==> config.mk <==
export PLATFORM = ihp-sg13g2
export DESIGN_NAME = alu_driver
export DESIGN_NICKNAME = d
export VERILOG_FILES = /design/src/rtl/alu_pkg.sv /design/src/rtl/alu_driver.sv
export SDC_FILE = /design/constraint.sdc
export NUM_CORES = 1
export LEC_CHECK = 0
export BUFFER_PORTS_ARGS = -buffer_cell sg13g2_buf_4
export CAP_MARGIN = 20
export CORE_MARGIN = 25
export CORE_UTILIZATION = 35
export CTS_CLUSTER_SIZE = 6
export DETAILED_ROUTE_END_ITERATION = 12
export PLACE_DENSITY = 0.64
export SYNTH_ARGS = -nofsm -noshare
export SYNTH_HDL_FRONTEND = slang
export SYNTH_SLANG_ARGS = --single-unit
==> constraint.sdc <==
create_clock -name clk -period 2.7 [get_ports clk]
set_input_delay 0.54 -clock clk [delete_from_list [all_inputs] [get_ports clk]]
set_output_delay 0.54 -clock clk [all_outputs]
set_load 0.02 [all_outputs]
==> src/rtl/alu_pkg.sv <==
// Shared definitions for the ALU driver: widths, ALUop codes, FSM encoding
// and opcode classification helpers.
package alu_pkg;

  localparam int DATA_WIDTH = 32;
  localparam int ITER_W     = 4;

  localparam logic [2:0] OP_AND = 3'b000;
  localparam logic [2:0] OP_OR  = 3'b001;
  localparam logic [2:0] OP_ADD = 3'b010;
  localparam logic [2:0] OP_SUB = 3'b110;
  localparam logic [2:0] OP_SLT = 3'b111;

  typedef enum logic [1:0] {
    ST_IDLE = 2'b00,
    ST_EXEC = 2'b01,
    ST_RESP = 2'b10
  } state_t;

  // True for the five opcodes the ALU implements.
  function automatic logic is_legal_op(input logic [2:0] op);
    logic legal;
    case (op)
      OP_AND, OP_OR, OP_ADD, OP_SUB, OP_SLT: legal = 1'b1;
      default:                               legal = 1'b0;
    endcase
    return legal;
  endfunction

  // True where the ALU defines Overflow and CarryOut.
  function automatic logic is_arith_op(input logic [2:0] op);
    logic arith;
    case (op)
      OP_ADD, OP_SUB: arith = 1'b1;
      default:        arith = 1'b0;
    endcase
    return arith;
  endfunction

endpackage

==> src/rtl/alu_driver.sv <==
// Sequential initiator for the external 32-bit combinational ALU. Takes one
// command at a time, drives the ALU from registers for N = iter+1 cycles,
// feeding Result back into A, then holds a response until it is consumed.
import alu_pkg::*;

module alu_driver #(
  parameter int DATA_WIDTH = alu_pkg::DATA_WIDTH,
  parameter int ITER_W     = alu_pkg::ITER_W
) (
  input  logic                  clk,
  input  logic                  rst,
  input  logic                  cmd_valid,
  output logic                  cmd_ready,
  input  logic [2:0]            cmd_op,
  input  logic [DATA_WIDTH-1:0] cmd_a,
  input  logic [DATA_WIDTH-1:0] cmd_b,
  input  logic [ITER_W-1:0]     cmd_iter,
  output logic [DATA_WIDTH-1:0] alu_A,
  output logic [DATA_WIDTH-1:0] alu_B,
  output logic [2:0]            alu_ALUop,
  input  logic [DATA_WIDTH-1:0] alu_Result,
  input  logic                  alu_Overflow,
  input  logic                  alu_CarryOut,
  input  logic                  alu_Zero,
  output logic                  rsp_valid,
  input  logic                  rsp_ready,
  output logic [DATA_WIDTH-1:0] rsp_result,
  output logic                  rsp_overflow,
  output logic                  rsp_carry,
  output logic                  rsp_zero,
  output logic                  rsp_err
);

  state_t                  state_r;
  state_t                  state_next_s;
  logic [2:0]              op_r;
  logic [DATA_WIDTH-1:0]   acc_r;
  logic [DATA_WIDTH-1:0]   b_r;
  logic [ITER_W-1:0]       cnt_r;
  logic                    ovf_r;
  logic                    carry_r;
  logic                    zero_r;
  logic                    err_r;
  logic                    accept_s;
  logic                    cmd_legal_s;
  logic                    arith_s;

  assign accept_s    = (state_r == ST_IDLE) && cmd_valid;
  assign cmd_legal_s = is_legal_op(cmd_op);
  assign arith_s     = is_arith_op(op_r);

  // State register.
  always_ff @(posedge clk or posedge rst) begin
    if (rst) begin
      state_r <= ST_IDLE;
    end else begin
      state_r <= state_next_s;
    end
  end

  // Next-state logic. Illegal commands also pass through one EXEC cycle (with
  // the ALU left idle) so response latency is the same as a single-pass op.
  always_comb begin
    state_next_s = state_r;
    case (state_r)
      ST_IDLE: begin
        if (cmd_valid) begin
          state_next_s = ST_EXEC;
        end else begin
          state_next_s = ST_IDLE;
        end
      end
      ST_EXEC: begin
        if (cnt_r == {ITER_W{1'b0}}) begin
          state_next_s = ST_RESP;
        end else begin
          state_next_s = ST_EXEC;
        end
      end
      ST_RESP: begin
        if (rsp_ready) begin
          state_next_s = ST_IDLE;
        end else begin
          state_next_s = ST_RESP;
        end
      end
      default: state_next_s = ST_IDLE;
    endcase
  end

  // Command capture, iteration accumulator and sticky/last-value flags.
  always_ff @(posedge clk or posedge rst) begin
    if (rst) begin
      op_r    <= 3'b000;
      acc_r   <= {DATA_WIDTH{1'b0}};
      b_r     <= {DATA_WIDTH{1'b0}};
      cnt_r   <= {ITER_W{1'b0}};
      ovf_r   <= 1'b0;
      carry_r <= 1'b0;
      zero_r  <= 1'b0;
      err_r   <= 1'b0;
    end else begin
      case (state_r)
        ST_IDLE: begin
          if (accept_s) begin
            op_r    <= cmd_op;
            b_r     <= cmd_b;
            ovf_r   <= 1'b0;
            carry_r <= 1'b0;
            zero_r  <= 1'b0;
            if (cmd_legal_s) begin
              acc_r <= cmd_a;
              cnt_r <= cmd_iter;
              err_r <= 1'b0;
            end else begin
              acc_r <= {DATA_WIDTH{1'b0}};
              cnt_r <= {ITER_W{1'b0}};
              err_r <= 1'b1;
            end
          end
        end
        ST_EXEC: begin
          if (!err_r) begin
            acc_r   <= alu_Result;
            ovf_r   <= ovf_r | (arith_s & alu_Overflow);
            carry_r <= arith_s & alu_CarryOut;
            zero_r  <= alu_Zero;
          end
          if (cnt_r != {ITER_W{1'b0}}) begin
            cnt_r <= cnt_r - {{(ITER_W-1){1'b0}}, 1'b1};
          end
        end
        ST_RESP: begin
          op_r <= op_r;
        end
        default: begin
          op_r <= op_r;
        end
      endcase
    end
  end

  // Output decode: ALU ports only live in EXEC for legal ops, response
  // fields only visible in RESP; everything else idles at zero.
  always_comb begin
    cmd_ready    = 1'b0;
    alu_A        = {DATA_WIDTH{1'b0}};
    alu_B        = {DATA_WIDTH{1'b0}};
    alu_ALUop    = 3'b000;
    rsp_valid    = 1'b0;
    rsp_result   = {DATA_WIDTH{1'b0}};
    rsp_overflow = 1'b0;
    rsp_carry    = 1'b0;
    rsp_zero     = 1'b0;
    rsp_err      = 1'b0;
    case (state_r)
      ST_IDLE: begin
        cmd_ready = ~rst;
      end
      ST_EXEC: begin
        if (!err_r) begin
          alu_A     = acc_r;
          alu_B     = b_r;
          alu_ALUop = op_r;
        end else begin
          alu_ALUop = 3'b000;
        end
      end
      ST_RESP: begin
        rsp_valid    = 1'b1;
        rsp_result   = acc_r;
        rsp_overflow = ovf_r;
        rsp_carry    = carry_r;
        rsp_zero     = zero_r;
        rsp_err      = err_r;
      end
      default: begin
        cmd_ready = 1'b0;
      end
    endcase
  end

endmodule

==> results of run 1 <==
-- cells by family after synthesis --
logic type,after synthesis,share of synthesized area [%]
buffers and inverters,76,9.14
and+or+nand+nor,137,17.2
muxes,36,9.01
DFF,77,52.0
xor gates and xnor gates,1,0.200
AOI/OAI and AO/OA,78,12.4
-- registers in the layout (all words and copies together), names as in the netlist --
name     count
acc_r       32
b_r         32
carry_r      1
cnt_r        4
err_r        1
op_r         3
ovf_r        1
state_r      2
zero_r       1
-- cell usage in the layout (no fill, tap or decap), types with 3 or more instances in the layout --
master    netlist  layout
a21oi_1        35      35
a221oi_1       32      32
a22oi_1         4       4
and2_1         36      36
buf_1          16      64
buf_16          0      16
buf_4           9     214
dfrbpq_1       77      77
inv_1          37      40
mux2_1         36      36
nand2_1         8       8
nor2_1          3       3
nor2b_1         6       6
nor3_1         70      70
o21ai_1         5       5
-- power by group --
group / switching, mW / internal (mW)
Combinational: 1.37 / 1.10
Clock: 0.368 / 0.888
Sequential: 0.159 / 2.35
-- per-layer routing --
| layer | up-vias | part of all wire, % | global-route usage (%) |
|---|---|---|---|
| Metal5 | - | 0 | 0 |
| Metal3 | 58 | 37 | 10.8 |
| Metal2 | 1816 | 61 | 22.3 |
| Metal1 | 2013 | - | - |
| Metal4 | 0 | 1.8 | 0 |
-- worst max-delay path, cell delays in order (launching register included) --
cell      delay, ps
dfrbpq_1        230
nand2b_2        180
buf_1           150
buf_1           140
buf_1           130
buf_1           150
nor3_1          140
buf_4           150
-- cell type report --
type | count | area, um2 | share of cell area, %
clock inverter | 3 | 16.3 | 0.147
clock buffer | 17 | 749 | 6.73
inverter | 37 | 201 | 1.81
sequential | 77 | 3770 | 33.9
multi-input combinational | 252 | 2810 | 25.3
timing repair buffer | 279 | 3580 | 32.2
-- worst max-delay path by stage --
stage	slack, ps	endpoint	cells past startpoint	start
after floorplan	610	acc_r[0]$_DFFE_PP0P_	1	rst
after global placement	980	acc_r[8]$_DFFE_PP0P_	7	cmd_valid
after detailed placement	920	alu_A[17]	7	state_r[1]$_DFF_PP0_
after CTS	600	alu_A[17]	7	state_r[1]$_DFF_PP0_
after global routing	480	alu_A[3]	7	state_r[1]$_DFF_PP0_
final	610	alu_A[17]	7	state_r[1]$_DFF_PP0_
-- per-stage QoR --
stage / area, um2 / util [%] / hold slack [ps] / worst slack (ps)
floorplan: 7250 / - / 262 / 614
global placement: 10400 / 51.8 / 275 / 982
detailed placement: 10400 / 51.8 / 283 / 920
CTS: 11100 / 55.7 / 291 / 601
global route: 11100 / 55.7 / 317 / 484
finish: 11100 / 55.7 / 291 / 606
==> impl_results.md, run 1 <==
* R2R Setup Slk at 1070 ps
* Period utilisation layout at 77.6%
* RSZ-0062 raised after global routing: no
* Sequential area share after synthesis at 52.0%
* CP endpoint kind: output pin
* Share of cells above drive strength 1 at 35.3%
* Initial antenna violation count at 0
* Yosys reg bits at between 70 and 80
* Mean Syn Cell Area at 17.9 um2
* Layout fillers at about 1.1k
* TAP cells at 0
* First-pass GRT wire length at between 30 and 40 mm
* Core ar. at about 20000 um2
* Pwr per Cell Area at ~560 nW/um2
* PnR Total Power at 6.23 mW
* Hold WC Path Type: reg -> reg
* Post-synth top cells: 77 x dfrbpq_1, 70 x nor3_1, 37 x inv_1
* Post-CTS Setup Bufs at 0
* Total grt overflow at 0
* I/O Pins at ~220
* Status: finished, violations left
* Detailed Route WL at 22.3 mm
* Row cnt at 37
* Leakage at around 660 nW
* TritonCTS buffer count at 17
* Yosys top cell area share at ~52%
* R2r endpoint: acc_r[12]$_DFFE_PP0P_
* Failing checks: fanout limit
* Dpl cells at 645
* Startpoint Class: flip-flop
* Via-per-instance ratio at between 5 and 6
* DR DRC count at 0
* H-tree Lvls at 4
* Num Clock Sinks at 77
* Worst-path fanout max at 8
* Critical path data required time at ~2200 ps
* Largest net degree at the start of global routing at 17
* Primary FF master, synth: dfrbpq_1
* Routed wl Metal3 at around 8 mm
* Clock buffer depth at 2
* Layout Nets at just under 800
* Slew Limit Fails at 0
* Layout area overhead at 53.6%
* Initial Utilization at 36.2%
* Arrival time worst endpoint at 1550 ps
* Die X at ~190 um
* Setup violators final at 0
* Metal2 WL at 13.7 mm
* DPL Wire Length at around 19 mm
* Worst vdd ir at ~6.2 mV
* Synth Warn # at 1
* Setup TNS at 0 ps
* Post-CTS Resized at 0
* Yosys cell types at 28
* FMAX at around 480 MHz
* Metal4 routed WL at 391 um
* DIE HEIGHT at between 150 and 200 um
* Clock latency on the worst-skew pair at 290 ps
* Pins over their fanout limit at 1
* Syn Std Cell Area at 7250 um2
* Gp weighted congestion at approximately 0.54
* Slew headroom at between 80% and 90%
* Hold buffer count at CTS at 0
* Hold_sp: ovf_r$_DFFE_PP0P_
* Port Buffer Count at roughly 210
* Hold path cells at 2
* Final Critical Period at 2090 ps
* Full die area at around 38000 um2
* WS Path Type: reg -> out
* Gr usage total at under 10%
* First-iteration detailed-routing DRC count at around 220
* Clock transition at path regs at approximately 30 ps
* Routed len/inst at 33.5 um
* Sink of the worst hold path: ovf_r$_DFFE_PP0P_
* Slew @ Worst Pin at roughly 370 ps
* Antenna Cells at 0
* Reg2reg start: state_r[0]$_DFF_PP0_
* Post-synthesis cell count at between 400 and 500
* Number of global-route vias before repair at roughly 4.2k
* Pre-Repair DR Iteration Count at 4
* Root Driver: buf_8
* Post-synthesis net count at 515
* Reg2reg path depth at 7
* CTS tree: built
* Non-Filler Instances at 665
* Via count at between 3k and 4k
* Clock Skews at 5.16 ps
* Biggest area consumer among synthesized cells: dfrbpq_1
* MaxCap Viol Count at 0
* Antenna-violating nets left at 0
* Final Hold Viols at 0
* Most frequent cell after synthesis: dfrbpq_1
* Synth area leaders: dfrbpq_1 52%, mux2_1 9.0%, nor3_1 8.8%
Note: power is estimated with default switching activity, not from simulation.
==> inputs of run 2 (changes only) <==
--- a/config.mk
+++ b/config.mk
@@ -5,13 +5,14 @@
 export SDC_FILE = /design/constraint.sdc
 export NUM_CORES = 1
 export LEC_CHECK = 0
+export ABC_AREA = 1
 export BUFFER_PORTS_ARGS = -buffer_cell sg13g2_buf_4
 export CAP_MARGIN = 20
 export CORE_MARGIN = 25
 export CORE_UTILIZATION = 35
 export CTS_CLUSTER_SIZE = 6
 export DETAILED_ROUTE_END_ITERATION = 12
-export PLACE_DENSITY = 0.64
+export PLACE_DENSITY = 0.63
 export SYNTH_ARGS = -nofsm -noshare
 export SYNTH_HDL_FRONTEND = slang
 export SYNTH_SLANG_ARGS = --single-unit
==> constraint.sdc (replaced) <==
create_clock -name clk -period 2.07 [get_ports clk]
set_input_delay 0.414 -clock clk [delete_from_list [all_inputs] [get_ports clk]]
set_output_delay 0.414 -clock clk [all_outputs]
set_load 0.02 [all_outputs]
==> impl_results.md, run 2 <==
* TAP cells at 0 (unchanged)
* RSZ-0062 raised after global routing: no
* Post-synthesis cell count at 482 (+19%)
* Antenna Cells at 0 (unchanged)
* Gp weighted congestion at 0.592 (+9.4%)
* TritonCTS buffer count at 17 (unchanged)
* Hold buffer count at CTS at 0 (unchanged)
* Synth Warn # at 1 (unchanged)
* Leakage at 709 nW (+8.2%)
* Gr usage total at 7.43% (-0.51 points)
* Clock Skews at 9.46 ps (+4.30 ps)
* Clock buffer depth at 2 (unchanged)
* Psw at 2.88 mW (+52%)
* Share of cells above drive strength 1 at 36.0% (+0.69 points)
* Biggest area consumer among synthesized cells: dfrbpq_1
* Slew Limit Fails at 0 (unchanged)
* Routed len/inst at 29.3 um (-13%)
* Top sig layer: Metal4
* Layout Nets at 850 (+9.8%)
* Die X at 198 um (+1.9%)
* Critical path's top delay family: buffers and inverters
* WS Path Type: reg -> out
* Core Util, Final at 54.2% (-1.5 points)
* Final Hold Viols at 0 (unchanged)
* Syn Std Cell Area at 7630 um2 (+5.2%)
* Post-synthesis net count at 592 (+15%)
* Layout area overhead at 49.9%
* DIE HEIGHT at 198 um (+1.9%)
* DR DRC count at 0 (unchanged)
* Hold path cells at 2 (unchanged)
* Worst-path fanout max at 8 (unchanged)
* CTS tree: built
* Mean Syn Cell Area at 15.8 um2 (-12%)
* Pwr per Cell Area at 774 nW/um2 (+38%)
* Total grt overflow at 0 (unchanged)
* Slew headroom at 88.6% (+3.2 points)
* DPL Wire Length at 18.6 mm (-3.3%)
* Clock latency on the worst-skew pair at 290 ps (about the same)
* Most common cell on crit path: buf_1
* Status: finished, violations left
* Post-synth top cells: 109 x nor2_1, 77 x dfrbpq_1, 58 x nand2_1
* Crit-path max cell delay at 200 ps (-30 ps)
* Detailed Route WL at 21.7 mm (-2.5%)
* Via count at 3820 (-1.7%)
* Reg2reg path depth at 7 (unchanged)
* Yosys cell types at 21 (-25%)
* Sw Ratio at 32.5% (+2.0 points)
* Critical path buffers and inverters at 5 (unchanged)
* Internal power at 5.98 mW (+38%)
* Dpl cells at 721 (+12%)
* Critical path data required time at 1660 ps (-500 ps)
* Final Critical Period at 1850 ps
* First-iteration detailed-routing DRC count at 139 (-35%)
* Pre-Repair DR Iteration Count at 4 (unchanged)
* Clock transition at path regs at 30 ps (about the same)
* Area after DPL at 10700 um2 (+2.9%)
* Setup violators final at 0 (unchanged)
* Period utilisation layout at between 80% and 90%
* Primary FF master, synth: dfrbpq_1
* I/O Pins at 215 (unchanged)
* CP max-delay cell: dfrbpq_1
* Initial antenna violation count at 0 (unchanged)
* Antenna-violating nets left at 0 (unchanged)
* Non-Filler Instances at 741 (+11%)
* Pins over their fanout limit at 1 (unchanged)
* Metal4 routed WL at 136 um (-65%)
* CP endpoint kind: output pin
* Startpoint Class: flip-flop
* Critical path, cell by cell: inv_1 > nor2_2 > nand2_2 > buf_1 > buf_1 > buf_1 > nor2b_1 > buf_4
* Comb power frac at 43.9% (+4.3 points)
* Sequential Power Share at 37.4% (-2.8 points)
* Port Buffer Count at 214 (unchanged)
* FMAX at around 540 MHz
* Failing checks: fanout limit
* First-pass GRT wire length at 31.8 mm (-1.6%)
* Design Area, Final at 11400 um2 (+2.7%)
* Sequential area share after synthesis at 49.5% (-2.6 points)
* Arrival time worst endpoint at 1440 ps (-110 ps)
* MaxCap Viol Count at 0 (unchanged)
* Top flop regs: acc_r x32, b_r x32, cnt_r x4
* Setup TNS at 0 ps (unchanged)
* Leading cell type in the layout, fill and taps excluded: buf_4
* Yosys reg bits at 77 (unchanged)
* Clk network pwr share at 18.7% (-1.4 points)
* Largest net degree at the start of global routing at 17 (unchanged)
* Post-CTS Setup Bufs at 0 (unchanged)
* Initial Utilization at 36.1% (-0.087 points)
* Yosys top cell area share at 49.5% (-2.6 points)
* Final hold slack at 281 ps (-9.89 ps)
* Most frequent cells in the layout: 214 x buf_4, 109 x nor2_1, 77 x dfrbpq_1, 58 x nand2_1, 54 x buf_1
* Post-CTS Resized at 0 (unchanged)
* Most frequent cell after synthesis: nor2_1
* Core ar. at 21100 um2 (+5.5%)
* Slew @ Worst Pin at 286 ps (-79.8 ps)
* Hold WC Path Type: in -> reg
* Worst vdd ir at 11.3 mV (+80%)
* Routed wl Metal3 at 9.51 mm (+16%)
* Metal2 WL at 12.1 mm (-12%)
* Number of global-route vias before repair at 4233 (+1.8%)
* Num Clock Sinks at 77 (unchanged)
* Synth area leaders: dfrbpq_1 49%, nor2_1 10%, mux2_1 7.4%
* H-tree Lvls at 4 (unchanged)
* CP Depth at 8 (+1)
* Full die area at 39000 um2 (+3.9%)
* Row cnt at 38 (+2.7%)
* Root Driver: buf_8
* Via-per-instance ratio at 5.16 (-12%)
## run 2: area by class of cell
class | count | area [um2]
Sequential cell | 77 | 3770
Inverter | 51 | 290
Clock buffer | 17 | 749
Clock inverter | 3 | 16.3
Fill cell | 1183 | 9660
Timing Repair Buffer | 269 | 3510
Multi-Input combinational cell | 324 | 3100
## run 2: stage by stage
stage,total power [mW],setup WS [ps]
2_1_floorplan,5.90,110
3_3_place_gp,7.19,536
3_5_place_dp,7.28,507
4_1_cts,8.97,185
5_1_grt,9.39,66.2
6_report,8.85,215
## run 2: kinds of logic after synthesis
family	Yosys count	share of synthesized area, %
AO/OA/AOI/OAI	75	11.1
multiplexers	31	7.38
flip-flops	77	49.5
buffers and inverters	81	9.90
AND/OR/NAND/NOR	218	22.2
## run 2: path summary, 6_finish.rpt
check | startpoint | slack [ps] | to
max in group asynchronous | rst | 1080 | b_r[26]$_DFFE_PP0P_
hold / removal | rsp_ready | 280 | state_r[1]$_DFF_PP0_
min in group asynchronous | rst | 450 | b_r[12]$_DFFE_PP0P_
setup / recovery | state_r[0]$_DFF_PP0_ | 220 | alu_B[4]
setup reg to reg | state_r[0]$_DFF_PP0_ | 650 | acc_r[15]$_DFFE_PP0P_
hold reg to reg | cnt_r[3]$_DFFE_PP0P_ | 290 | cnt_r[3]$_DFFE_PP0P_
## run 2: metal layers
layer   GRT usage (%)  up-vias
Metal5              0        -
Metal4              0        0
Metal3           11.8       33
Metal2           18.6     1685
Metal1              -     2102
## run 2: power by group through the flow
stage / logic [mW] / clock network, mW / registers [mW]
2_1_floorplan: 2.65 / 0 / 3.25
4_1_cts: 3.96 / 1.68 / 3.32
6_report: 3.89 / 1.65 / 3.31
3_3_place_gp: 3.87 / 0 / 3.33
3_5_place_dp: 3.95 / 0 / 3.33
5_1_grt: 4.28 / 1.74 / 3.38
==> inputs of run 3 (changes only) <==
--- a/config.mk
+++ b/config.mk
@@ -5,14 +5,14 @@
 export SDC_FILE = /design/constraint.sdc
 export NUM_CORES = 1
 export LEC_CHECK = 0
-export ABC_AREA = 1
+export ABC_AREA = 0
 export BUFFER_PORTS_ARGS = -buffer_cell sg13g2_buf_4
 export CAP_MARGIN = 20
 export CORE_MARGIN = 25
 export CORE_UTILIZATION = 35
 export CTS_CLUSTER_SIZE = 6
 export DETAILED_ROUTE_END_ITERATION = 12
-export PLACE_DENSITY = 0.63
+export PLACE_DENSITY = 0.64
 export SYNTH_ARGS = -nofsm -noshare
 export SYNTH_HDL_FRONTEND = slang
 export SYNTH_SLANG_ARGS = --single-unit
==> impl_results.md, run 3 (synthesis results as in run 1) <==
* RSZ-0062 raised after global routing: no
* Crit-path max cell delay at 230 ps (+30 ps)
* TAP cells at 0 (unchanged)
* Core Util, Final at 55.8% (+1.6 points)
* Detailed Route WL at 22.9 mm (+5.2%)
* Status: finished, violations left
* Most frequent cells in the layout: 215 x buf_4, 77 x dfrbpq_1, 70 x nor3_1, 66 x buf_1, 40 x inv_1
* Most common cell on crit path: buf_1
* Root Driver: buf_8
* Total grt overflow at 0 (unchanged)
* Layout fillers at 1075 (-9.1%)
* Largest net degree at the start of global routing at 17 (unchanged)
* Period utilisation layout at 91.7% (+2.1 points)
* Clock latency on the worst-skew pair at 290 ps (about the same)
* Core ar. at 20000 um2 (-5.2%)
* Startpoint Class: flip-flop
* Final hold slack at 286 ps (+5.57 ps)
* CP Depth at 6 (-2)
* Num Clock Sinks at 77 (unchanged)
* Clock buffer depth at 2 (unchanged)
* Final Critical Period at 1900 ps (+42.9 ps)
* CP max-delay cell: dfrbpq_1
* Setup TNS at 0 ps (unchanged)
* DIE HEIGHT at 194 um (-1.9%)
* Leakage at 657 nW (-7.2%)
* Post-CTS Resized at 0 (unchanged)
* Antenna Cells at 0 (unchanged)
* Worst-path fanout max at 8 (unchanged)
* Via count at 3909 (+2.3%)
* Die X at 194 um (-1.9%)
* Hold path cells at 3 (+1)
* Antenna-violating nets left at 0 (unchanged)
* Arrival time worst endpoint at 1480 ps (+40 ps)
* Pwr per Cell Area at 733 nW/um2 (-5.3%)
* Setup violators final at 0 (unchanged)
* Initial antenna violation count at 0 (unchanged)
* Layout Nets at 777 (-8.6%)
* WS Path Type: reg -> out
* Final Hold Viols at 0 (unchanged)
* Register area at 3770 um2 (unchanged)
* Row cnt at 37 (-2.6%)
* H-tree Lvls at 4 (unchanged)
* Critical path, cell by cell: nand2b_2 > buf_1 > buf_1 > buf_1 > nor3_1 > buf_4
* Pins over their fanout limit at 1 (unchanged)
* Reg2reg path depth at 7 (unchanged)
* Slew @ Worst Pin at 334 ps (+48.3 ps)
* Clock transition at path regs at 30 ps (about the same)
* Slew Limit Fails at 0 (unchanged)
* Hold WC Path Type: in -> reg
* Non-Filler Instances at 668 (-9.9%)
* PnR Total Power at 8.18 mW (-7.6%)
* CTS tree: built
* First-pass GRT wire length at 33.2 mm (+4.2%)
* CP endpoint kind: output pin
* Full die area at 37600 um2 (-3.7%)
* Layout area overhead at 54.0%
* I/O Pins at 215 (unchanged)
* Port Buffer Count at 214 (unchanged)
* Clock Skews at 3.62 ps (-5.84 ps)
* Critical path buffers and inverters at 4 (-1)
* Via-per-instance ratio at 5.85 (+14%)
* Failing checks: fanout limit
* Dpl cells at 648 (-10%)
* FMAX at 527 MHz (-2.3%)
* Critical path's top delay family: buffers and inverters
* MaxCap Viol Count at 0 (unchanged)
* DR DRC count at 0 (unchanged)
* Pre-Repair DR Iteration Count at 4 (unchanged)
* TritonCTS buffer count at 17 (unchanged)
* Post-CTS Setup Bufs at 0 (unchanged)
* DPL Wire Length at 19.7 mm (+5.7%)
* Number of global-route vias before repair at 4183 (-1.2%)
* Hold buffer count at CTS at 0 (unchanged)
* Slew headroom at 86.7% (-1.9 points)
* Gp weighted congestion at 0.533 (-9.9%)
* Multi-input gate area in the final layout at 2810 um2 (-9.2%)
* Initial Utilization at 36.2% (+0.087 points)
* Share of cells above drive strength 1 at 35.3% (-0.70 points)
* Top flop regs: acc_r x32, b_r x32, cnt_r x4
* Worst vdd ir at 10.4 mV (-7.9%)
* Leading cell type in the layout, fill and taps excluded: buf_4
* Critical path data required time at 1660 ps (about the same)
* First-iteration detailed-routing DRC count at 278 (+100%)
* Gr usage total at 8.17% (+0.74 points)
* Routed len/inst at 34.2 um (+17%)
[run 3: cell count changes in the layout (fill, tap and decap cells not counted), sizes merged, moves of 14 or more]
| cell | delta |
|---|---|
| a21oi | -32 |
| nor3 | +68 |
| nor2 | -106 |
| a221oi | +32 |
| nor2b | -26 |
| and2 | +36 |
| inv | -14 |
| nand2 | -52 |
[run 3: power breakdown]
part / switching (mW) / internal, mW
registers: 0.210 / 3.06
logic: 1.82 / 1.44
clock network: 0.495 / 1.16
[run 3: worst min-delay path, delay by kind of cell]
kind	cells	cell delay, ps
buffers and inverters	1	60
AND/OR/NAND/NOR	2	70
[run 3: per-stage QoR]
stage          area, um2  setup slack [ps]
6_report           11200               173
5_1_grt            11200              37.4
4_1_cts            11200               160
3_5_place_dp       10400               469
3_3_place_gp       10400               546
2_1_floorplan       7250               110
[run 3: metal layers]
metal / vias to the layer above / GRT usage, % / routed length, um
Metal1: 2025 / - / -
Metal2: 1814 / 23.4 / 14100
Metal3: 70 / 10.7 / 8360
Metal4: 0 / 0 / 449
Metal5: - / 0 / 0
[run 3: final cells by class]
class                   instances  area share, %
clock buffers                  17           6.71
clock inverters                 3          0.146
inverters                      37           1.80
multi-input cells             252           25.2
flip-flops and latches         77           33.8
repair buffers                282           32.3
[run 3: final timing paths]
kind / from / to / slack [ps]
max reg2reg: state_r[0]$_DFF_PP0_ / acc_r[10]$_DFFE_PP0P_ / 490
min: cmd_iter[0] / cnt_r[0]$_DFFE_PP0P_ / 290
min in group asynchronous: rst / b_r[11]$_DFFE_PP0P_ / 460
min reg2reg: carry_r$_DFFE_PP0P_ / carry_r$_DFFE_PP0P_ / 290
max: state_r[1]$_DFF_PP0_ / alu_A[5] / 170
max in group asynchronous: rst / acc_r[30]$_DFFE_PP0P_ / 1060
